Note: the PDK is modified. The flow below ran on ASAP7 with modified .lib files, in which the cells' delays, pin capacitances and power were randomly rescaled. The results are therefore not those of the original ASAP7. The other PDK files (.lef, .gds, wire RC) are unchanged.

===== src/rtl/mem_access_unit.sv =====
// Memory access unit: turns a valid/ready request stream into timed accesses
// on a simple memory port that has no enable (mode=0 writes every cycle).
// Misaligned requests (address not a multiple of 8) are answered with an
// error response and never touch the memory.
module mem_access_unit #(
    parameter int READ_LAT  = 1,
    parameter int WRITE_CYC = 1
) (
    input  logic        clk,
    input  logic        reset,
    input  logic        reqValid,
    output logic        reqReady,
    input  logic        reqMode,
    input  logic [63:0] reqAddr,
    input  logic [63:0] reqData,
    output logic        respValid,
    input  logic        respReady,
    output logic [63:0] respData,
    output logic        respErr,
    output logic        mode,
    output logic [63:0] address,
    output logic [63:0] dataIn,
    input  logic [63:0] dataOut
);

    typedef enum logic [1:0] {
        IDLE  = 2'd0,
        WRITE = 2'd1,
        READ  = 2'd2,
        RESP  = 2'd3
    } state_t;

    // Dwell counter reload values: the state advances once the counter hits 0.
    localparam logic [3:0] WRITE_LOAD = 4'(WRITE_CYC - 1);
    localparam logic [3:0] READ_LOAD  = 4'(READ_LAT - 1);

    state_t      state_r;
    state_t      state_s;
    logic [3:0]  cnt_r;
    logic [3:0]  cnt_s;
    logic        mode_r;
    logic        mode_s;
    logic [63:0] address_r;
    logic [63:0] address_s;
    logic [63:0] data_in_r;
    logic [63:0] data_in_s;
    logic        resp_valid_r;
    logic        resp_valid_s;
    logic [63:0] resp_data_r;
    logic [63:0] resp_data_s;
    logic        resp_err_r;
    logic        resp_err_s;

    // Next-state and next-output decode; every register holds unless changed.
    always_comb begin
        state_s      = state_r;
        cnt_s        = cnt_r;
        mode_s       = mode_r;
        address_s    = address_r;
        data_in_s    = data_in_r;
        resp_valid_s = resp_valid_r;
        resp_data_s  = resp_data_r;
        resp_err_s   = resp_err_r;
        case (state_r)
            IDLE: begin
                if (reqValid) begin
                    if (reqAddr[2:0] != 3'b000) begin
                        // Misaligned: answer at once, memory port untouched.
                        state_s      = RESP;
                        resp_valid_s = 1'b1;
                        resp_err_s   = 1'b1;
                        resp_data_s  = 64'd0;
                    end else if (reqMode == 1'b0) begin
                        state_s   = WRITE;
                        mode_s    = 1'b0;
                        address_s = reqAddr;
                        data_in_s = reqData;
                        cnt_s     = WRITE_LOAD;
                    end else begin
                        state_s   = READ;
                        mode_s    = 1'b1;
                        address_s = reqAddr;
                        cnt_s     = READ_LOAD;
                    end
                end else begin
                    state_s = IDLE;
                end
            end
            WRITE: begin
                if (cnt_r == 4'd0) begin
                    // Leaving WRITE must put the port back in read mode so
                    // the memory stops being written.
                    state_s      = RESP;
                    mode_s       = 1'b1;
                    resp_valid_s = 1'b1;
                    resp_err_s   = 1'b0;
                    resp_data_s  = 64'd0;
                end else begin
                    cnt_s = cnt_r - 4'd1;
                end
            end
            READ: begin
                if (cnt_r == 4'd0) begin
                    state_s      = RESP;
                    resp_valid_s = 1'b1;
                    resp_err_s   = 1'b0;
                    resp_data_s  = dataOut;
                end else begin
                    cnt_s = cnt_r - 4'd1;
                end
            end
            RESP: begin
                if (respReady) begin
                    state_s      = IDLE;
                    resp_valid_s = 1'b0;
                end else begin
                    state_s = RESP;
                end
            end
            default: begin
                state_s      = IDLE;
                mode_s       = 1'b1;
                resp_valid_s = 1'b0;
            end
        endcase
    end

    // State and output registers with synchronous reset to the idle values.
    always_ff @(posedge clk) begin
        if (reset) begin
            state_r      <= IDLE;
            cnt_r        <= 4'd0;
            mode_r       <= 1'b1;
            address_r    <= 64'd0;
            data_in_r    <= 64'd0;
            resp_valid_r <= 1'b0;
            resp_data_r  <= 64'd0;
            resp_err_r   <= 1'b0;
        end else begin
            state_r      <= state_s;
            cnt_r        <= cnt_s;
            mode_r       <= mode_s;
            address_r    <= address_s;
            data_in_r    <= data_in_s;
            resp_valid_r <= resp_valid_s;
            resp_data_r  <= resp_data_s;
            resp_err_r   <= resp_err_s;
        end
    end

    // Ready is gated by the live reset so it is low for the whole reset
    // window and rises in the very first cycle after reset drops.
    assign reqReady  = (state_r == IDLE) && !reset;
    assign respValid = resp_valid_r;
    assign respData  = resp_data_r;
    assign respErr   = resp_err_r;
    assign mode      = mode_r;
    assign address   = address_r;
    assign dataIn    = data_in_r;

endmodule


===== config.mk =====
export PLATFORM = asap7
export DESIGN_NAME = mem_access_unit
export DESIGN_NICKNAME = d
export VERILOG_FILES = /design/src/rtl/mem_access_unit.sv
export SDC_FILE = /design/constraint.sdc
export NUM_CORES = 1
export LEC_CHECK = 0
export BC_NLDM_LIB_FILES = /design/modified/asap7sc7p5t_AO_RVT_FF_nldm_211120.lib /design/modified/asap7sc7p5t_INVBUF_RVT_FF_nldm_220122.lib /design/modified/asap7sc7p5t_OA_RVT_FF_nldm_211120.lib /design/modified/asap7sc7p5t_SIMPLE_RVT_FF_nldm_211120.lib /design/modified/asap7sc7p5t_SEQ_RVT_FF_nldm_220123.lib
export BUFFER_PORTS_ARGS = -buffer_cell BUFx2_ASAP7_75t_R
export CAP_MARGIN = 20
export CORE_ASPECT_RATIO = 1.75
export CORE_MARGIN = 2.5
export CORE_UTILIZATION = 40
export CORNER = BC
export CTS_BUF_LIST = BUFx16f_ASAP7_75t_R
export DETAILED_ROUTE_END_ITERATION = 16
export HOLD_SLACK_MARGIN = 6.0
export PLACE_DENSITY = 0.68
export SLEW_MARGIN = 5
export SYNTH_ARGS = -nofsm -noshare
export SYNTH_HDL_FRONTEND = slang
export SYNTH_SLANG_ARGS = --single-unit

===== constraint.sdc =====
# times in ps, capacitances in fF
create_clock -name clk -period 350 [get_ports clk]
set_input_delay 17.5 -clock clk [delete_from_list [all_inputs] [get_ports clk]]
set_output_delay 17.5 -clock clk [all_outputs]
set_load 2 [all_outputs]

===== asap7_excerpts/config.mk =====
# Some lines of asap7/config.mk
# A value set with ?= is a default, which the design's own settings replace.
export DONT_USE_CELLS          = *x1p*_ASAP7* *xp*_ASAP7*
export DONT_USE_CELLS          += SDF* ICG*
export IO_PLACER_H             ?= M4
export IO_PLACER_V             ?= M5
export PLACE_DENSITY ?= 0.60
export MIN_ROUTING_LAYER       ?= M2
export MIN_CLK_ROUTING_LAYER   ?= M4
export MAX_ROUTING_LAYER       ?= M7

===== asap7_excerpts/tech.lef =====
# Some lines of asap7/lef/asap7_tech_1x_201209.lef
LAYER M1
  TYPE ROUTING ;
  DIRECTION VERTICAL ;
  PITCH 0.036 ;
  WIDTH 0.018 ;
END M1
LAYER M2
  TYPE ROUTING ;
  DIRECTION HORIZONTAL ;
  WIDTH 0.018 ;
  PITCH 0.045 0.036 ;
END M2
LAYER M3
  TYPE ROUTING ;
  DIRECTION VERTICAL ;
  PITCH 0.036 ;
  WIDTH 0.018 ;
END M3
LAYER M4
  TYPE ROUTING ;
  DIRECTION HORIZONTAL ;
  PITCH 0.048 ;
  WIDTH 0.024 ;
END M4
LAYER M5
  TYPE ROUTING ;
  DIRECTION VERTICAL ;
  PITCH 0.048 ;
  WIDTH 0.024 ;
END M5
LAYER M6
  TYPE ROUTING ;
  DIRECTION HORIZONTAL ;
  PITCH 0.064 ;
  WIDTH 0.032 ;
END M6
LAYER M7
  TYPE ROUTING ;
  DIRECTION VERTICAL ;
  PITCH 0.064 ;
  WIDTH 0.032 ;
  TYPE ROUTING ;
  DIRECTION VERTICAL ;
END M7
# Some lines of asap7/lef/asap7sc7p5t_28_R_1x_220121a.lef
SITE asap7sc7p5t
  CLASS CORE ;
  SIZE 0.054 BY 0.270 ;
END asap7sc7p5t

===== asap7_excerpts/setRC.tcl =====
# Some lines of asap7/setRC.tcl
# kohm/um and fF/um, for estimates until the routed wires are extracted.
set_layer_rc -layer M2 -resistance 4.62311E-02 -capacitance 1.84542E-01
set_layer_rc -layer M3 -resistance 3.63251E-02 -capacitance 1.53955E-01
set_layer_rc -layer M4 -resistance 2.03083E-02 -capacitance 1.89434E-01
set_layer_rc -layer M5 -resistance 1.93005E-02 -capacitance 1.71593E-01
set_layer_rc -layer M6 -resistance 1.18619E-02 -capacitance 1.76146E-01
set_layer_rc -layer M7 -resistance 1.25311E-02 -capacitance 1.47030E-01
set_wire_rc -signal -resistance 3.23151E-02 -capacitance 1.73323E-01
set_wire_rc -clock -resistance 5.13971E-02 -capacitance 1.44549E-01

===== asap7_excerpts/modified/cells.lib =====
/* modified .lib (not the original values) */
/* An excerpt, not the whole library; the values are the modified ones that the flow read. Cells:
   for some kinds of gate, the type with the most instances after synthesis of the first run. Some
   cells of the worst setup path after layout of the first run are included. Some of that path's
   arcs have their delay table, with only the index points near the path's slews and loads. The
   other tables are samples, cut to their first index points. Units and nominal conditions, the same
   in each file, are given once. Other cells, attributes and tables are omitted. */
/* /design/modified/asap7sc7p5t_AO_RVT_FF_nldm_211120.lib (modified) */
library (asap7sc7p5t_AO_RVT_FF_nldm_211120) {
  delay_model : table_lookup;
  capacitive_load_unit (1,ff);
  leakage_power_unit : "1pW";
  time_unit : "1ps";
  voltage_unit : "1V";
  input_threshold_pct_fall : 50;
  input_threshold_pct_rise : 50;
  nom_voltage : 0.77;
  output_threshold_pct_fall : 50;
  output_threshold_pct_rise : 50;
  slew_lower_threshold_pct_fall : 10;
  slew_lower_threshold_pct_rise : 10;
  slew_upper_threshold_pct_fall : 90;
  slew_upper_threshold_pct_rise : 90;
  lu_table_template (delay_template_7x7_x1) {
    variable_1 : input_net_transition;
    variable_2 : total_output_net_capacitance;
  }
  power_lut_template (power_template_7x7_x1) {
    variable_1 : input_transition_time;
    variable_2 : total_output_net_capacitance;
  }
  cell (AO21x1_ASAP7_75t_R) {
    area : 0.08748;
    leakage_power () {
      value : 109.08;
    }
    pin (Y) {
      direction : output;
      function : "(A1 * A2) + (B)";
      timing () {
        related_pin : "A1";
        timing_sense : positive_unate;
        timing_type : combinational;
        cell_rise (delay_template_7x7_x1) {
          index_1 ("5, 10");
          index_2 ("0.72, 1.44, 2.88");
          values ( \
            "17.966, 21.2804, 27.2169", \
            "19.2453, 22.565, 28.4937" \
          );
        }
      }
      internal_power () {
        related_pin : "B";
        when : "(!A1 * !A2)";
        rise_power (power_template_7x7_x1) {
          index_1 ("5, 10, 20");
          index_2 ("0.72, 1.44, 2.88");
          values ( \
            "0.143247, 0.149986, 0.155831", \
            "0.136369, 0.141915, 0.147964", \
            "0.132342, 0.137369, 0.143757" \
          );
        }
      }
    }
    pin (A1) {
      direction : input;
      capacitance : 0.638608;
      rise_capacitance : 0.638608;
      fall_capacitance : 0.629945;
    }
    pin (A2) {
      direction : input;
      capacitance : 0.653198;
      rise_capacitance : 0.653198;
      fall_capacitance : 0.653021;
    }
    pin (B) {
      direction : input;
      capacitance : 0.653497;
      rise_capacitance : 0.645623;
      fall_capacitance : 0.653497;
    }
  }
}
/* /design/modified/asap7sc7p5t_INVBUF_RVT_FF_nldm_220122.lib (modified) */
library (asap7sc7p5t_INVBUF_RVT_FF_nldm_211120) {
  lu_table_template (delay_template_7x7_x1) {
    variable_1 : input_net_transition;
    variable_2 : total_output_net_capacitance;
  }
  cell (BUFx2_ASAP7_75t_R) {
    area : 0.0729;
    leakage_power () {
      value : 85.239;
    }
    pin (Y) {
      direction : output;
      function : "A";
      timing () {
        related_pin : "A";
        timing_sense : positive_unate;
        timing_type : combinational;
        cell_fall (delay_template_7x7_x1) {
          index_1 ("5, 10, 20, 40");
          index_2 ("1.44, 2.88");
          values ( \
            "19.155, 22.3159", \
            "21.4972, 24.6605", \
            "25.9668, 29.1425", \
            "32.7657, 36.1265" \
          );
        }
      }
    }
    pin (A) {
      direction : input;
      capacitance : 0.525108;
      rise_capacitance : 0.525108;
      fall_capacitance : 0.524802;
    }
  }
  cell (INVx1_ASAP7_75t_R) {
    area : 0.04374;
    leakage_power () {
      value : 48.272;
    }
    pin (Y) {
      direction : output;
      function : "!A";
      timing () {
        related_pin : "A";
        timing_sense : negative_unate;
        timing_type : combinational;
        cell_rise (delay_template_7x7_x1) {
          index_1 ("5, 10, 20");
          index_2 ("0.72, 1.44, 2.88");
          values ( \
            "6.74396, 9.30826, 14.3296", \
            "8.66312, 11.4919, 16.4905", \
            "11.3791, 15.1365, 21.0573" \
          );
        }
      }
    }
    pin (A) {
      direction : input;
      capacitance : 0.567484;
      rise_capacitance : 0.567453;
      fall_capacitance : 0.567484;
    }
  }
}
/* /design/modified/asap7sc7p5t_OA_RVT_FF_nldm_211120.lib (modified) */
library (asap7sc7p5t_OA_RVT_FF_nldm_211120) {
  lu_table_template (delay_template_7x7_x1) {
    variable_1 : input_net_transition;
    variable_2 : total_output_net_capacitance;
  }
  power_lut_template (power_template_7x7_x1) {
    variable_1 : input_transition_time;
    variable_2 : total_output_net_capacitance;
  }
  cell (OA211x2_ASAP7_75t_R) {
    area : 0.11664;
    leakage_power () {
      value : 193.371;
    }
    pin (Y) {
      direction : output;
      function : "(A1 * B * C) + (A2 * B * C)";
      timing () {
        related_pin : "A2";
        timing_sense : positive_unate;
        timing_type : combinational;
        cell_fall (delay_template_7x7_x1) {
          index_1 ("40, 80, 160, 320");
          index_2 ("1.44, 2.88");
          values ( \
            "48.3822, 52.5276", \
            "61.0074, 65.4069", \
            "79.2663, 84.0721", \
            "106.212, 111.53" \
          );
        }
      }
      internal_power () {
        related_pin : "C";
        when : "(!A1 * A2 * B)";
        rise_power (power_template_7x7_x1) {
          index_1 ("5, 10");
          index_2 ("1.44, 2.88");
          values ( \
            "0.208009, 0.213447", \
            "0.20608, 0.211334" \
          );
        }
      }
    }
    pin (A1) {
      direction : input;
      capacitance : 0.530343;
      rise_capacitance : 0.525906;
      fall_capacitance : 0.530343;
    }
    pin (A2) {
      direction : input;
      capacitance : 0.559011;
      rise_capacitance : 0.558666;
      fall_capacitance : 0.559011;
    }
    pin (B) {
      direction : input;
      capacitance : 0.428277;
      rise_capacitance : 0.428277;
      fall_capacitance : 0.421685;
    }
    pin (C) {
      direction : input;
      capacitance : 0.438316;
      rise_capacitance : 0.438316;
      fall_capacitance : 0.430359;
    }
  }
}
/* /design/modified/asap7sc7p5t_SIMPLE_RVT_FF_nldm_211120.lib (modified) */
library (asap7sc7p5t_SIMPLE_RVT_FF_nldm_250407) {
  lu_table_template (delay_template_7x7) {
    variable_1 : input_net_transition;
    variable_2 : total_output_net_capacitance;
  }
  cell (AND2x4_ASAP7_75t_R) {
    area : 0.1458;
    pin (Y) {
      direction : output;
      function : "(A * B)";
      timing () {
        related_pin : "B";
        timing_sense : positive_unate;
        timing_type : combinational;
        cell_rise (delay_template_7x7) {
          index_1 ("10, 20, 40");
          index_2 ("23.04, 46.08");
          values ( \
            "32.664, 49.2776", \
            "35.4723, 52.095", \
            "39.3533, 55.9907" \
          );
        }
      }
    }
    pin (A) {
      direction : input;
      capacitance : 0.947764;
      rise_capacitance : 0.947764;
      fall_capacitance : 0.928771;
    }
    pin (B) {
      direction : input;
      capacitance : 0.913332;
      rise_capacitance : 0.911711;
      fall_capacitance : 0.913332;
    }
  }
  cell (AND3x1_ASAP7_75t_R) {
    area : 0.08748;
    cell_leakage_power : 71.5754;
    leakage_power () {
      value : 71.5754;
    }
    pin (Y) {
      direction : output;
      function : "(A * B * C)";
    }
    pin (A) {
      direction : input;
      capacitance : 0.54879;
      rise_capacitance : 0.548034;
      fall_capacitance : 0.54879;
    }
    pin (B) {
      direction : input;
      capacitance : 0.514455;
      rise_capacitance : 0.514455;
      fall_capacitance : 0.505072;
    }
    pin (C) {
      direction : input;
      capacitance : 0.54215;
      rise_capacitance : 0.54215;
      fall_capacitance : 0.532122;
    }
  }
  cell (MAJx2_ASAP7_75t_R) {
    area : 0.13122;
    cell_leakage_power : 240.937;
    leakage_power () {
      value : 240.937;
    }
    pin (Y) {
      direction : output;
      function : "(A * B) + (A * C) + (B * C)";
      timing () {
        related_pin : "A";
        timing_sense : positive_unate;
        timing_type : combinational;
        cell_rise (delay_template_7x7) {
          index_1 ("5, 10");
          index_2 ("1.44, 2.88");
          values ( \
            "15.4061, 17.7897", \
            "16.7451, 19.125" \
          );
        }
      }
    }
    pin (A) {
      direction : input;
      capacitance : 0.699694;
      rise_capacitance : 0.699694;
      fall_capacitance : 0.69937;
    }
    pin (B) {
      direction : input;
      capacitance : 1.32574;
      rise_capacitance : 1.31403;
      fall_capacitance : 1.32574;
    }
    pin (C) {
      direction : input;
      capacitance : 1.14168;
      rise_capacitance : 1.13898;
      fall_capacitance : 1.14168;
    }
  }
  cell (NAND2x1_ASAP7_75t_R) {
    area : 0.08748;
    cell_leakage_power : 81.7855;
    leakage_power () {
      value : 81.7855;
    }
    pin (Y) {
      direction : output;
      function : "(!A) + (!B)";
    }
    pin (A) {
      direction : input;
      capacitance : 1.19767;
      rise_capacitance : 1.19767;
      fall_capacitance : 1.16029;
    }
    pin (B) {
      direction : input;
      capacitance : 1.19941;
      rise_capacitance : 1.19762;
      fall_capacitance : 1.19941;
    }
  }
  cell (NAND2x2_ASAP7_75t_R) {
    area : 0.1458;
    pin (Y) {
      direction : output;
      function : "(!A) + (!B)";
      timing () {
        related_pin : "B";
        timing_sense : negative_unate;
        timing_type : combinational;
        cell_fall (delay_template_7x7) {
          index_1 ("40, 80, 160, 320");
          index_2 ("23.04, 46.08, 92.16");
          values ( \
            "33.1312, 53.4739, 94.1053", \
            "42.3665, 64.2814, 104.896", \
            "54.0969, 82.5408, 126.552", \
            "67.7709, 105.715, 163.005" \
          );
        }
      }
    }
    pin (A) {
      direction : input;
      capacitance : 2.32999;
      rise_capacitance : 2.32999;
      fall_capacitance : 2.26017;
    }
    pin (B) {
      direction : input;
      capacitance : 2.46615;
      rise_capacitance : 2.46192;
      fall_capacitance : 2.46615;
    }
  }
  cell (NOR2x1_ASAP7_75t_R) {
    area : 0.08748;
    cell_leakage_power : 58.7173;
    leakage_power () {
      value : 58.7173;
    }
    pin (Y) {
      direction : output;
      function : "(!A * !B)";
      timing () {
        related_pin : "A";
        timing_sense : negative_unate;
        timing_type : combinational;
        cell_rise (delay_template_7x7) {
          index_1 ("5, 10, 20");
          index_2 ("0.72, 1.44, 2.88");
          values ( \
            "10.6399, 13.6022, 19.3961", \
            "12.551, 15.6079, 21.4308", \
            "15.0132, 18.6578, 25.128" \
          );
        }
      }
    }
    pin (A) {
      direction : input;
      capacitance : 1.38359;
      rise_capacitance : 1.33699;
      fall_capacitance : 1.38359;
    }
    pin (B) {
      direction : input;
      capacitance : 1.40232;
      rise_capacitance : 1.40232;
      fall_capacitance : 1.39983;
    }
  }
  cell (OR2x2_ASAP7_75t_R) {
    area : 0.08748;
    cell_leakage_power : 177.286;
    leakage_power () {
      value : 177.286;
    }
    pin (Y) {
      direction : output;
      function : "(A) + (B)";
      timing () {
        related_pin : "A";
        timing_sense : positive_unate;
        timing_type : combinational;
        cell_rise (delay_template_7x7) {
          index_1 ("5, 10, 20");
          index_2 ("1.44, 2.88, 5.76");
          values ( \
            "15.8549, 18.4693, 23.0781", \
            "17.5873, 20.1949, 24.8123", \
            "20.8523, 23.4599, 28.065" \
          );
        }
      }
    }
    pin (A) {
      direction : input;
      capacitance : 0.562637;
      rise_capacitance : 0.550281;
      fall_capacitance : 0.562637;
    }
    pin (B) {
      direction : input;
      capacitance : 0.560601;
      rise_capacitance : 0.560601;
      fall_capacitance : 0.560042;
    }
  }
  cell (XOR2x2_ASAP7_75t_R) {
    area : 0.16038;
    cell_leakage_power : 151.411;
    leakage_power () {
      value : 151.411;
    }
    pin (Y) {
      direction : output;
      function : "(A * !B) + (!A * B)";
      timing () {
        related_pin : "A";
        timing_sense : non_unate;
        timing_type : combinational;
        cell_rise (delay_template_7x7) {
          index_1 ("5, 10");
          index_2 ("1.44, 2.88, 5.76");
          values ( \
            "22.0626, 24.5318, 28.7351", \
            "23.4641, 25.9372, 30.1397" \
          );
        }
      }
    }
    pin (A) {
      direction : input;
      capacitance : 1.16512;
      rise_capacitance : 1.0749;
      fall_capacitance : 1.16512;
    }
    pin (B) {
      direction : input;
      capacitance : 1.26564;
      rise_capacitance : 1.26564;
      fall_capacitance : 1.25798;
    }
  }
}
/* /design/modified/asap7sc7p5t_SEQ_RVT_FF_nldm_220123.lib (modified) */
library (asap7sc7p5t_SEQ_RVT_FF_nldm_220123) {
  lu_table_template (delay_template_7x7) {
    variable_1 : input_net_transition;
    variable_2 : total_output_net_capacitance;
  }
  power_lut_template (passive_power_template_7x1) {
    variable_1 : input_transition_time;
  }
  cell (DFFHQNx1_ASAP7_75t_R) {
    area : 0.2916;
    leakage_power () {
      value : 155.219;
    }
    pin (QN) {
      direction : output;
      function : "IQN";
      timing () {
        related_pin : "CLK";
        timing_sense : non_unate;
        timing_type : rising_edge;
        cell_rise (delay_template_7x7) {
          index_1 ("10, 20");
          index_2 ("1.44, 2.88");
          values ( \
            "52.5222, 59.9382", \
            "56.066, 63.4722" \
          );
        }
      }
    }
    pin (CLK) {
      direction : input;
      capacitance : 0.51157;
      rise_capacitance : 0.5071;
      fall_capacitance : 0.51157;
      internal_power () {
        when : "(!D * !QN)";
        fall_power (passive_power_template_7x1) {
          index_1 ("5, 10");
          values ( \
            "0.766435, 0.760248" \
          );
        }
      }
    }
    pin (D) {
      direction : input;
      capacitance : 0.608923;
      rise_capacitance : 0.608923;
      fall_capacitance : 0.606871;
    }
    ff (IQN,IQNN) {
      clocked_on : "CLK";
      next_state : "!D";
    }
  }
}

(results with the modified .lib)
; ---- The excerpt's cells in the synthesized netlist of the first run
[synth_cell_usage]
columns = lib_cell, count, total_area_um2
row1 = INVx1, 205, 8.967
row2 = DFFHQNx1, 201, 58.612
row3 = AO21x1, 197, 17.234
row4 = OA211x2, 125, 14.580
row5 = NOR2x1, 72, 6.299
row6 = AND3x1, 68, 5.949
row7 = BUFx2, 53, 3.864
row8 = OR2x2, 4, 0.350
row9 = NAND2x1, 3, 0.262
row10 = XOR2x2, 2, 0.321
row11 = AND2x4, 2, 0.292
row12 = NAND2x2, 1, 0.146
row13 = MAJx2, 1, 0.131
row14 = types not in the excerpt (14), 51, 6.342
row15 = total, 985, 123.347

; ---- Worst setup path after layout of the first run, arc by arc
; With extracted wires. A load is pins plus wire; the timer also models wire resistance, so a delay can differ from the table's value at that load.
[layout_path_start]
path_type = register to register
launch_clock_arrival_ps = 73.0
[layout_path_arcs]
columns = lib_cell, arc, edges, wire_delay_in_ps, input_transition_ps, output_load_fF, cell_delay_ps, t_out_ps
row1 = DFFHQNx1, CLK -> QN, rise -> rise, 0.0, 17.3, 1.83, 57.1, 130.1
row2 = AND5x2, C -> Y, rise -> rise, 0.1, 26.9, 3.95, 38.0, 168.2
row3 = AND2x4, B -> Y, rise -> rise, 0.3, 21.2, 43.21, 41.5, 210.0
row4 = NAND2x2, B -> Y, rise -> fall, 3.5, 83.0, 46.83, 55.0, 268.5
row5 = OA211x2, A2 -> Y, fall -> fall, 24.2, 134.3, 0.79, 71.3, 364.0
row6 = BUFx2, A -> Y, fall -> fall, 0.1, 18.1, 0.95, 24.0, 388.1
[layout_capture]
arrival_time_ps = 388.2
t_required_ps = 422.8
path_slack_ps = 34.6

(results with the modified .lib)
==> results of run 1 <==
## worst max-delay path: cells and delay by family, from the launching register on
kind	cells	cell delay, ps
simple gates	3	135
buf+inv	1	24
flops	1	57
compound gates	1	71
## Yosys cell counts, drive strengths merged
cell | count | share of area (%)
AND2 | 4 | 0.38
OR3 | 4 | 0.28
NAND2 | 4 | 0.33
OAI22 | 1 | 0.12
AOI21 | 3 | 0.28
OA21 | 1 | 0.083
BUF | 86 | 6.5
AND3 | 68 | 4.8
AO32 | 3 | 0.28
NOR2 | 72 | 5.1
XNOR2 | 1 | 0.13
OA211 | 125 | 12
MAJ | 1 | 0.11
AO21 | 197 | 14
AND5 | 1 | 0.24
INV | 205 | 7.3
OR2 | 4 | 0.28
AND4 | 1 | 0.083
OAI21 | 1 | 0.095
XOR2 | 2 | 0.26
DFFHQN | 201 | 48
## cell families after synthesis
logic type,Yosys count
xor gates and xnor gates,3
buffers and inverters,291
and+or+nand+nor,158
DFF,201
AOI/OAI and AO/OA,331
adders and majority gates,1
## per-stage QoR
step | power (mW) | worst slack (ps) | instance area, µm²
floorplan | 1.73 | 107 | 123
global placement | 1.86 | 60.1 | 151
detailed placement | 1.85 | 60.1 | 151
CTS | 2.72 | 49.5 | 177
global route | 2.84 | 35.2 | 193
finish | 2.78 | 34.6 | 193
## final cells by class
class	count	area share, %
Inverter	205	4.67
Sequential cell	201	30.4
Multi-Input combinational cell	493	24.7
Tap cell	170	2.57
Timing Repair Buffer	921	35.2
Clock inverter	7	0.227
Clock buffer	13	2.16
## what timing repair did
action,in CTS,in global routing
endpoints found under the hold margin,195,93
resized for setup,0,0
hold buffers,300,212
## report_power, final
part,switching (mW),internal [mW]
Combinational,0.423,0.501
Sequential,0.0442,1.03
Clock,0.306,0.474
## state kept, by name (all words and copies together) (netlist names)
signal and cells:
dataIn 64, address 64, mode 1, respValid 1, respErr 1, respData 64, state_r 2, cnt_r 4
## metal layers
metal  routed length, µm  part of all wire [%]  up-vias
M5                   208                   4.7        2
M3                  1870                    42     1088
M1                     -                     -     4907
M7                     0                     0        -
M6                     0                     0        0
M4                   814                    18      152
M2                  1550                    35     6402
## path summary, 6_finish.rpt
path               from    endpoint  slack [ps]  depth (start not counted)
max          state_r[0]  dataIn[60]          35                          5
min          reqData[6]   dataIn[6]           9                          4
max reg2reg  state_r[0]  dataIn[60]          35                          5
min reg2reg    cnt_r[3]    cnt_r[3]          54                          2
==> out/results.ini, run 1 <==
[finish]
layout.nets=2031
final_core_util_pct=63.5
drive_gt1_share_pct=58.7
regArea_um2=58.6
instances_no_fill=2010
fill_cells=1404
multi_input_area_um2=47.7
antenna_cells=0
final_common_cell=BUFx2
area_growth_syn_to_layout_pct=56.3
layout_common_cells=902 x BUFx2, 206 x INVx1, 201 x DFFHQNx1

[power]
leakage_nw=149
ir_drop_mv=5.60
pwr_density_cell_nw_per_um2=14400

[synthesis]
synth_simple_gate_area_share_pct=11.5
netlist_area_um2=123
netlist_instances=985
synthXorXnorAreaFrac_pct=0.390
synth_compound_area_share_pct=26.7
synth_nets=1182
synth_cell_type_count=27
yosysWarnings=1
synth_comb_area_leader=compound AO/OA/AOI/OAI gates
synthAdderAreaFrac_pct=0.106
synth_seq_cells=201
ys_seq_area_share_pct=47.5
syn_avg_cell_area_um2=0.125

[timing]
hold_viol=0
rsz0062_at_grt=false
setup_viol=0
max_slew.worst_pin.slew_ps=181
max_freq_mhz=3170
period_share_pct=90.1
slew_headroom_pct=43.3
fin_skew_ps=4.53
finalSetupTns_ps=0
period_minus_slack_ps=315
slew_violations=0
holdWs_ps=8.74

[grt]
grt_max_degree=65
grt.total_usage_pct=9.35
grt_use_m2_pct=19.0
grt_pass1_wl_um=6200
grt_pass1_vias=10700
grt_overflow_total=0
busiest_layer=M2
grtUsagem4_pct=7.85
gr-usage-m3_pct=16.0

[worst_setup_path]
cp.required_ps=423
arrival_ps=388
path_class=reg -> reg
worstPathMaxFanout=64
critPathSlowestCell=OA211x2
cpPeakStageDelay_ps=71
crit_path_cell_trace=AND5x2 > AND2x4 > NAND2x2 > OA211x2 > BUFx2
cp-end-kind=flip-flop
cp-start-kind=flip-flop

[route]
first_pass_iters=4
vias=12600
wl_per_cell_um=2.21
final_antenna_net_count=0
drc_errors=0
drtIter0Drc=303
vias_per_cell=6.24
wl_um=4450

[placed_design]
post-place-cells=1478
hpwl_um=2960
place_congestion=0.551
numPortBuffers=392

[die]
rows=85
coreArea_um2=304
fp.dieH_um=28.2
initial_core_util_pct=40.6
die_w_um=18.3
die_area_um2=516
pin_count=393

[clock_network]
cts.sinks=201
clkTransAtPathRegs_ps=21
cts_inserted_buffers=12
insertion_delay_ps=74
root_buffer=BUFx16f
h-tree-depth=1
clk_path_buf_depth=3
postCtsSetupBuffers=0
cts_tree=built

[hold_path]
hold_class=in -> reg

[outcome]
status=completed

[flow_run]
maxCapViolCount=0

Power figures use the tool's default switching activity.
==> run 2: changes to the inputs <==
--- a/config.mk
+++ b/config.mk
@@ -5,6 +5,7 @@
 export SDC_FILE = /design/constraint.sdc
 export NUM_CORES = 1
 export LEC_CHECK = 0
+export ABC_AREA = 1
 export BC_NLDM_LIB_FILES = /design/modified/asap7sc7p5t_AO_RVT_FF_nldm_211120.lib /design/modified/asap7sc7p5t_INVBUF_RVT_FF_nldm_220122.lib /design/modified/asap7sc7p5t_OA_RVT_FF_nldm_211120.lib /design/modified/asap7sc7p5t_SIMPLE_RVT_FF_nldm_211120.lib /design/modified/asap7sc7p5t_SEQ_RVT_FF_nldm_220123.lib
 export BUFFER_PORTS_ARGS = -buffer_cell BUFx2_ASAP7_75t_R
 export CAP_MARGIN = 20
@@ -15,7 +16,6 @@
 export CTS_BUF_LIST = BUFx16f_ASAP7_75t_R
 export DETAILED_ROUTE_END_ITERATION = 16
 export HOLD_SLACK_MARGIN = 6.0
-export PLACE_DENSITY = 0.68
 export SLEW_MARGIN = 5
 export SYNTH_ARGS = -nofsm -noshare
 export SYNTH_HDL_FRONTEND = slang
(results with the modified .lib)
==> out/results.ini, run 2 <==
[outcome]
status=completed  ; unchanged

[power]
pwr-share-seq_pct=30.7  ; was 38.8%
leakage_nw=172  ; was 149 nW
p_int_mw=2.72  ; was 2.01 mW
ir_drop_mv=11.4  ; was 5.60 mV
pwr_density_cell_nw_per_um2=17800  ; was 14400 nW/µm²
p_sw_mw=1.72  ; was 0.773 mW
p_sw_share_pct=38.8  ; was 27.8%
clkPwrFrac_pct=17.7  ; was 28.0%
comb_power_share_pct=51.6  ; was 33.2%

[worst_setup_path]
worstPathMaxFanout=64  ; unchanged
cp-end-kind=flip-flop  ; unchanged
path_class=reg -> reg  ; unchanged
arrival_ps=375  ; was 388 ps
reg2reg_to=respData[53]  ; was dataIn[60]
cp.required_ps=415  ; was 423 ps
reg2reg_slack_ps=40  ; was 35 ps
r2r-start=cnt_r[0]  ; was state_r[0]
cp-start-kind=flip-flop  ; unchanged
worst_r2r_path_depth=8  ; was 5

[synthesis]
synth_area_leader_cell=DFFHQNx1  ; unchanged
synth_simple_gate_area_share_pct=47.9  ; was 11.5%
synth_compound_area_share_pct=0.675  ; was 26.7%
syn_avg_cell_area_um2=0.120  ; was 0.125 µm²
netlist_instances=1471  ; was 985
ys_seq_area_share_pct=33.1  ; was 47.5%
synth_nets=1668  ; was 1182
synthXorXnorAreaFrac_pct=0  ; was 0.390%
ys.flop_type=DFFHQNx1  ; unchanged
yosys-top-cells-count=410 x INVx1, 327 x NAND3x1, 279 x NAND2x1  ; was 205 x INVx1, 201 x DFFHQNx1, 197 x AO21x1
yosysMostFrequentCell=INVx1  ; unchanged
synth_seq_cells=201  ; unchanged
synth_cell_type_count=24  ; was 27
synth_comb_area_leader=simple AND/OR/NAND/NOR gates  ; was compound AO/OA/AOI/OAI gates
netlist_area_um2=177  ; was 123 µm²
synth_top_area_share_pct=33.1  ; was 47.5%
synthTopCellsByArea=DFFHQNx1 33%, NAND3x1 30%, NAND2x1 14%  ; was DFFHQNx1 48%, AO21x1 14%, OA211x2 12%
synthAdderAreaFrac_pct=0  ; was 0.106%
async_reset_ff_share_pct=0  ; unchanged
yosysWarnings=1  ; unchanged

[clock_network]
cts.sinks=201  ; unchanged
hold_buffers=407  ; was 300
clkTransAtPathRegs_ps=18  ; was 21 ps
ctsResizeCount=0  ; unchanged
h-tree-depth=1  ; unchanged
clk_path_buf_depth=3  ; unchanged
postCtsSetupBuffers=0  ; unchanged
cts_inserted_buffers=13  ; was 12
root_buffer=BUFx16f  ; unchanged
insertion_delay_ps=76  ; was 74 ps
cts_tree=built  ; unchanged

[timing]
finalSetupTns_ps=0  ; unchanged
period_share_pct=88.7  ; was 90.1%
slew_violations=0  ; unchanged
hold_viol=0  ; unchanged
slew_headroom_pct=31.1  ; was 43.3%
rsz0062_at_grt=false  ; unchanged
finalWorstSetupSlack_ps=39.5  ; was 34.6 ps
fin_skew_ps=6.31  ; was 4.53 ps
period_minus_slack_ps=310  ; was 315 ps
max_slew.worst_pin.slew_ps=221  ; was 181 ps
max_freq_mhz=3220  ; was 3170 MHz
setup_viol=0  ; unchanged

[grt]
grt_max_degree=67  ; was 65
grt_pass1_wl_um=7570  ; was 6200 µm
grt_pass1_vias=13900  ; was 10700
grt.total_usage_pct=8.46  ; was 9.35%
grt_overflow_total=0  ; unchanged

[placed_design]
dp_slack_ps=57.9  ; was 60.1 ps
post_dp_cell_area_um2=207  ; was 151 µm²
hpwl_um=3640  ; was 2960 µm
numPortBuffers=392  ; unchanged
place_congestion=0.539  ; was 0.551

[finish]
area_growth_syn_to_layout_pct=40.5  ; was 56.3%
final_common_cell=BUFx2  ; unchanged
layout.nets=2534  ; was 2031
drive_gt1_share_pct=44.6  ; was 58.7%
antenna_cells=0  ; unchanged
fill_cells=2104  ; was 1404
fin_area_um2=249  ; was 193 µm²
layout_common_cells=910 x BUFx2, 410 x INVx1, 327 x NAND3x1  ; was 902 x BUFx2, 206 x INVx1, 201 x DFFHQNx1
final_core_util_pct=57.1  ; was 63.5%

[die]
pin_count=393  ; unchanged
rows=102  ; was 85
die_w_um=20.9  ; was 18.3 µm
fp.dieH_um=32.8  ; was 28.2 µm
initial_core_util_pct=40.7  ; was 40.6%
coreArea_um2=436  ; was 304 µm²
die_area_um2=687  ; was 516 µm²

[route]
final_antenna_net_count=0  ; unchanged
first_pass_iters=4  ; unchanged
wl_um=5050  ; was 4450 µm
vias=14600  ; was 12600
wl_per_cell_um=1.98  ; was 2.21 µm
vias_per_cell=5.74  ; was 6.24
drtIter0Drc=221  ; was 303
drc_errors=0  ; unchanged

[hold_path]
hold_class=in -> reg  ; unchanged
holdPathStages=7  ; was 4
holdPathEnd=respData[23]  ; was dataIn[6]
min_from=dataOut[23]  ; was reqData[6]

[flow_run]
maxCapViolCount=0  ; unchanged

## run 2: layout make-up
type                       count  area (µm²)  share of cell area [%]
clock buffer                  13        4.17                    1.67
clock inverter                 6       0.379                   0.152
inverter                     476        22.0                    8.82
multi-input combinational    693        86.2                    34.6
sequential                   201        58.6                    23.5
tap                          204        5.95                    2.39
timing repair buffer         952        71.7                    28.8
## run 2: how the worst max path moves through the flow
stage / start / endpoint / slack, ps
after floorplan: state_r[0] / respData[15] / 85
after global placement: state_r[0] / respData[46] / 61
after detailed placement: state_r[1] / address[12] / 58
after CTS: state_r[0] / respValid / 50
after global routing: cnt_r[0] / respData[8] / 16
final: cnt_r[0] / respData[53] / 40
## run 2: power groups by stage
stage               Sequential (mW)  Clock (mW)  Combinational (mW)
global route                   1.37       0.822                2.41
CTS                            1.36       0.796                2.25
floorplan                      1.37           0                1.72
global placement               1.40           0                2.05
finish                         1.36       0.785                2.29
detailed placement             1.40           0                2.06
## run 2: routing by layer
| metal | global-route usage (%) | share of wire (%) | vias to the layer above | routed length [µm] |
|---|---|---|---|---|
| M1 | - | - | 6039 | - |
| M6 | 0 | 0 | 0 | 0 |
| M7 | 0 | 0 | - | 0 |
| M4 | 5.45 | 16 | 157 | 823 |
| M3 | 15.9 | 43 | 911 | 2190 |
| M5 | 2.70 | 4.6 | 0 | 231 |
| M2 | 17.6 | 36 | 7511 | 1800 |
## run 2: cell families after synthesis
group / Yosys count
simple gates: 682
buf+inv: 577
flops: 201
compound gates: 11
## run 2: metrics by stage
step / total power, mW / hold WS, ps / instances
final: 4.44 / 11.8 / 2545
after global routing: 4.60 / 7.59 / 2545
after CTS: 4.41 / -24.8 / 2433
after detailed placement: 3.46 / 49.3 / 2007
after global placement: 3.45 / 49.0 / 2007
after floorplan: 3.10 / 26.7 / 1471
## run 2: worst max-delay path, cell delays in order (launching register included)
cell and delay [ps]:
DFFHQNx1 76, NAND2x2 17, INVx3 14, NAND3x2 18, OAI21x1 30, BUFx24 51, NAND3x1 30, NAND3x1 10
INVx2 8
==> run 3: changes to the inputs <==
--- a/config.mk
+++ b/config.mk
@@ -9,13 +9,16 @@
 export BC_NLDM_LIB_FILES = /design/modified/asap7sc7p5t_AO_RVT_FF_nldm_211120.lib /design/modified/asap7sc7p5t_INVBUF_RVT_FF_nldm_220122.lib /design/modified/asap7sc7p5t_OA_RVT_FF_nldm_211120.lib /design/modified/asap7sc7p5t_SIMPLE_RVT_FF_nldm_211120.lib /design/modified/asap7sc7p5t_SEQ_RVT_FF_nldm_220123.lib
 export BUFFER_PORTS_ARGS = -buffer_cell BUFx2_ASAP7_75t_R
 export CAP_MARGIN = 20
+export CELL_PAD_IN_SITES_DETAIL_PLACEMENT = 0
+export CELL_PAD_IN_SITES_GLOBAL_PLACEMENT = 2
 export CORE_ASPECT_RATIO = 1.75
 export CORE_MARGIN = 2.5
-export CORE_UTILIZATION = 40
+export CORE_UTILIZATION = 36
 export CORNER = BC
 export CTS_BUF_LIST = BUFx16f_ASAP7_75t_R
 export DETAILED_ROUTE_END_ITERATION = 16
 export HOLD_SLACK_MARGIN = 6.0
+export PLACE_DENSITY_LB_ADDON = 0.1
 export SLEW_MARGIN = 5
 export SYNTH_ARGS = -nofsm -noshare
 export SYNTH_HDL_FRONTEND = slang
(results with the modified .lib)
==> out/results.ini, run 3 (synthesis gave the netlist of run 2 again) <==
[power]
finalPower_mw=4.45  ; was 4.44 mW
leakage_nw=172  ; about the same
ir_drop_mv=12.9  ; was 11.4 mV
pwr_density_cell_nw_per_um2=17800  ; about the same

[worst_setup_path]
cp-start-kind=flip-flop  ; unchanged
path_class=reg -> reg  ; unchanged
cpPeakStageDelay_ps=78  ; was 76 ps
cp.required_ps=413  ; was 415 ps
arrival_ps=384  ; was 375 ps
worstPathMaxFanout=64  ; unchanged
cpMostUsedCell=NAND3x1  ; unchanged
cp-end-kind=flip-flop  ; unchanged
critPathSlowestCell=DFFHQNx1  ; unchanged
crit_path_cell_trace=NAND2x2 > INVx3 > NAND3x2 > OAI21x1 > BUFx24 > NAND3x1 > NAND3x1 > INVx1  ; was NAND2x2 > INVx3 > NAND3x2 > OAI21x1 > BUFx24 > NAND3x1 > NAND3x1 > INVx2

[die]
initial_core_util_pct=36.8  ; was 40.7%
die_w_um=21.8  ; was 20.9 µm
coreArea_um2=482  ; was 436 µm²
die_area_um2=748  ; was 687 µm²
rows=107  ; was 102
fp.dieH_um=34.3  ; was 32.8 µm
pin_count=393  ; unchanged

[finish]
fin_area_um2=249  ; about the same
drive_gt1_share_pct=44.6  ; about the same
fill_cells=2798  ; was 2104
multi_input_area_um2=86.2  ; unchanged
layout.nets=2530  ; was 2534
regArea_um2=58.6  ; unchanged
antenna_cells=0  ; unchanged
area_growth_syn_to_layout_pct=40.8  ; was 40.5%
final_common_cell=BUFx2  ; unchanged
layout_common_cells=910 x BUFx2, 409 x INVx1, 327 x NAND3x1  ; was 910 x BUFx2, 410 x INVx1, 327 x NAND3x1

[grt]
grt.total_usage_pct=8.01  ; was 8.46%
grt_pass1_vias=13800  ; was 13900
grt_max_degree=67  ; unchanged
grt_overflow_total=0  ; unchanged
grt_pass1_wl_um=7730  ; was 7570 µm

[timing]
period_share_pct=91.6  ; was 88.7%
finalWorstSetupSlack_ps=29.4  ; was 39.5 ps
rsz0062_at_grt=false  ; unchanged
period_minus_slack_ps=321  ; was 310 ps
max_freq_mhz=3120  ; was 3220 MHz
fin_skew_ps=7.36  ; was 6.31 ps
finalSetupTns_ps=0  ; unchanged
slew_headroom_pct=19.9  ; was 31.1%
hold_viol=0  ; unchanged
slew_violations=0  ; unchanged
holdWs_ps=13.3  ; was 11.8 ps
setup_viol=0  ; unchanged
max_slew.worst_pin.slew_ps=256  ; was 221 ps

[hold_path]
hold_class=in -> reg  ; unchanged

[clock_network]
cts.sinks=201  ; unchanged
clk_path_buf_depth=3  ; unchanged
root_buffer=BUFx16f  ; unchanged
clkTransAtPathRegs_ps=25  ; was 18 ps
ctsResizeCount=0  ; unchanged
cts_inserted_buffers=13  ; unchanged
insertion_delay_ps=79  ; was 76 ps
cts_tree=built  ; unchanged
h-tree-depth=1  ; unchanged

[route]
wl_um=5140  ; was 5050 µm
vias=14300  ; was 14600
wl_m3_um=2170  ; was 2190 µm
drtIter0Drc=146  ; was 221
wl_m2_um=1980  ; was 1800 µm
wl_per_cell_um=2.01  ; was 1.98 µm
drc_errors=0  ; unchanged
vias_per_cell=5.61  ; was 5.74
final_antenna_net_count=0  ; unchanged
first_pass_iters=4  ; unchanged
wl_m4_um=757  ; was 823 µm

[flow_run]
maxCapViolCount=0  ; unchanged

[placed_design]
post_dp_cell_area_um2=207  ; about the same
numPortBuffers=392  ; unchanged
place_congestion=0.534  ; was 0.539
dp_slack_ps=57.1  ; was 57.9 ps
hpwl_um=3740  ; was 3640 µm

[outcome]
status=completed  ; unchanged

## run 3: changes by cell type in the layout (fill, tap and decap cells not counted), sizes merged
cell / previous run / this run
BUF: 965 / 961
INV: 482 / 484
## run 3: final timing paths
check                                start      endpoint  slack, ps  cells after the start
worst max-delay path              cnt_r[0]  respData[12]         29                      8
worst min-delay path              reqValid   address[58]         13                      6
worst max register to register    cnt_r[0]  respData[12]         29                      8
worst min register to register  address[2]    address[2]         56                      2
## run 3: per-layer routing
metal | vias to the layer above | GRT usage (%)
M1 | 6033 | -
M2 | 7360 | 17.2
M3 | 743 | 14.1
M4 | 182 | 5.43
M5 | 4 | 2.82
M6 | 0 | 0
M7 | - | 0
## run 3: report_power, final
group	internal (mW)	switching (mW)	total (mW)
combinational	1.01	1.28	2.29
clock	0.475	0.322	0.798
sequential	1.23	0.129	1.36
## run 3: through the flow
stage | utilization, % | cells
4_1_cts | 50.1 | 2443
3_3_place_gp | 42.9 | 2013
5_1_grt | 51.7 | 2553
3_5_place_dp | 42.9 | 2013
2_1_floorplan | - | 1471
6_report | 51.7 | 2553
## run 3: what timing repair did
action	in CTS	in global routing
endpoints found under the hold margin	200	55
hold buffers	409	110
setup buffers	0	0
## run 3: final cells by class
type	instances	area share, %
clock buffers	13	1.67
clock inverters	8	0.205
inverters	476	8.80
multi-input cells	693	34.6
flip-flops and latches	201	23.5
well taps	214	2.50
repair buffers	948	28.8
## run 3: worst max-delay path: cells and delay by family (launching register included)
kind	cells	cell delay, ps
simple gates	4	73
buf+inv	3	77
flops	1	78
compound gates	1	31
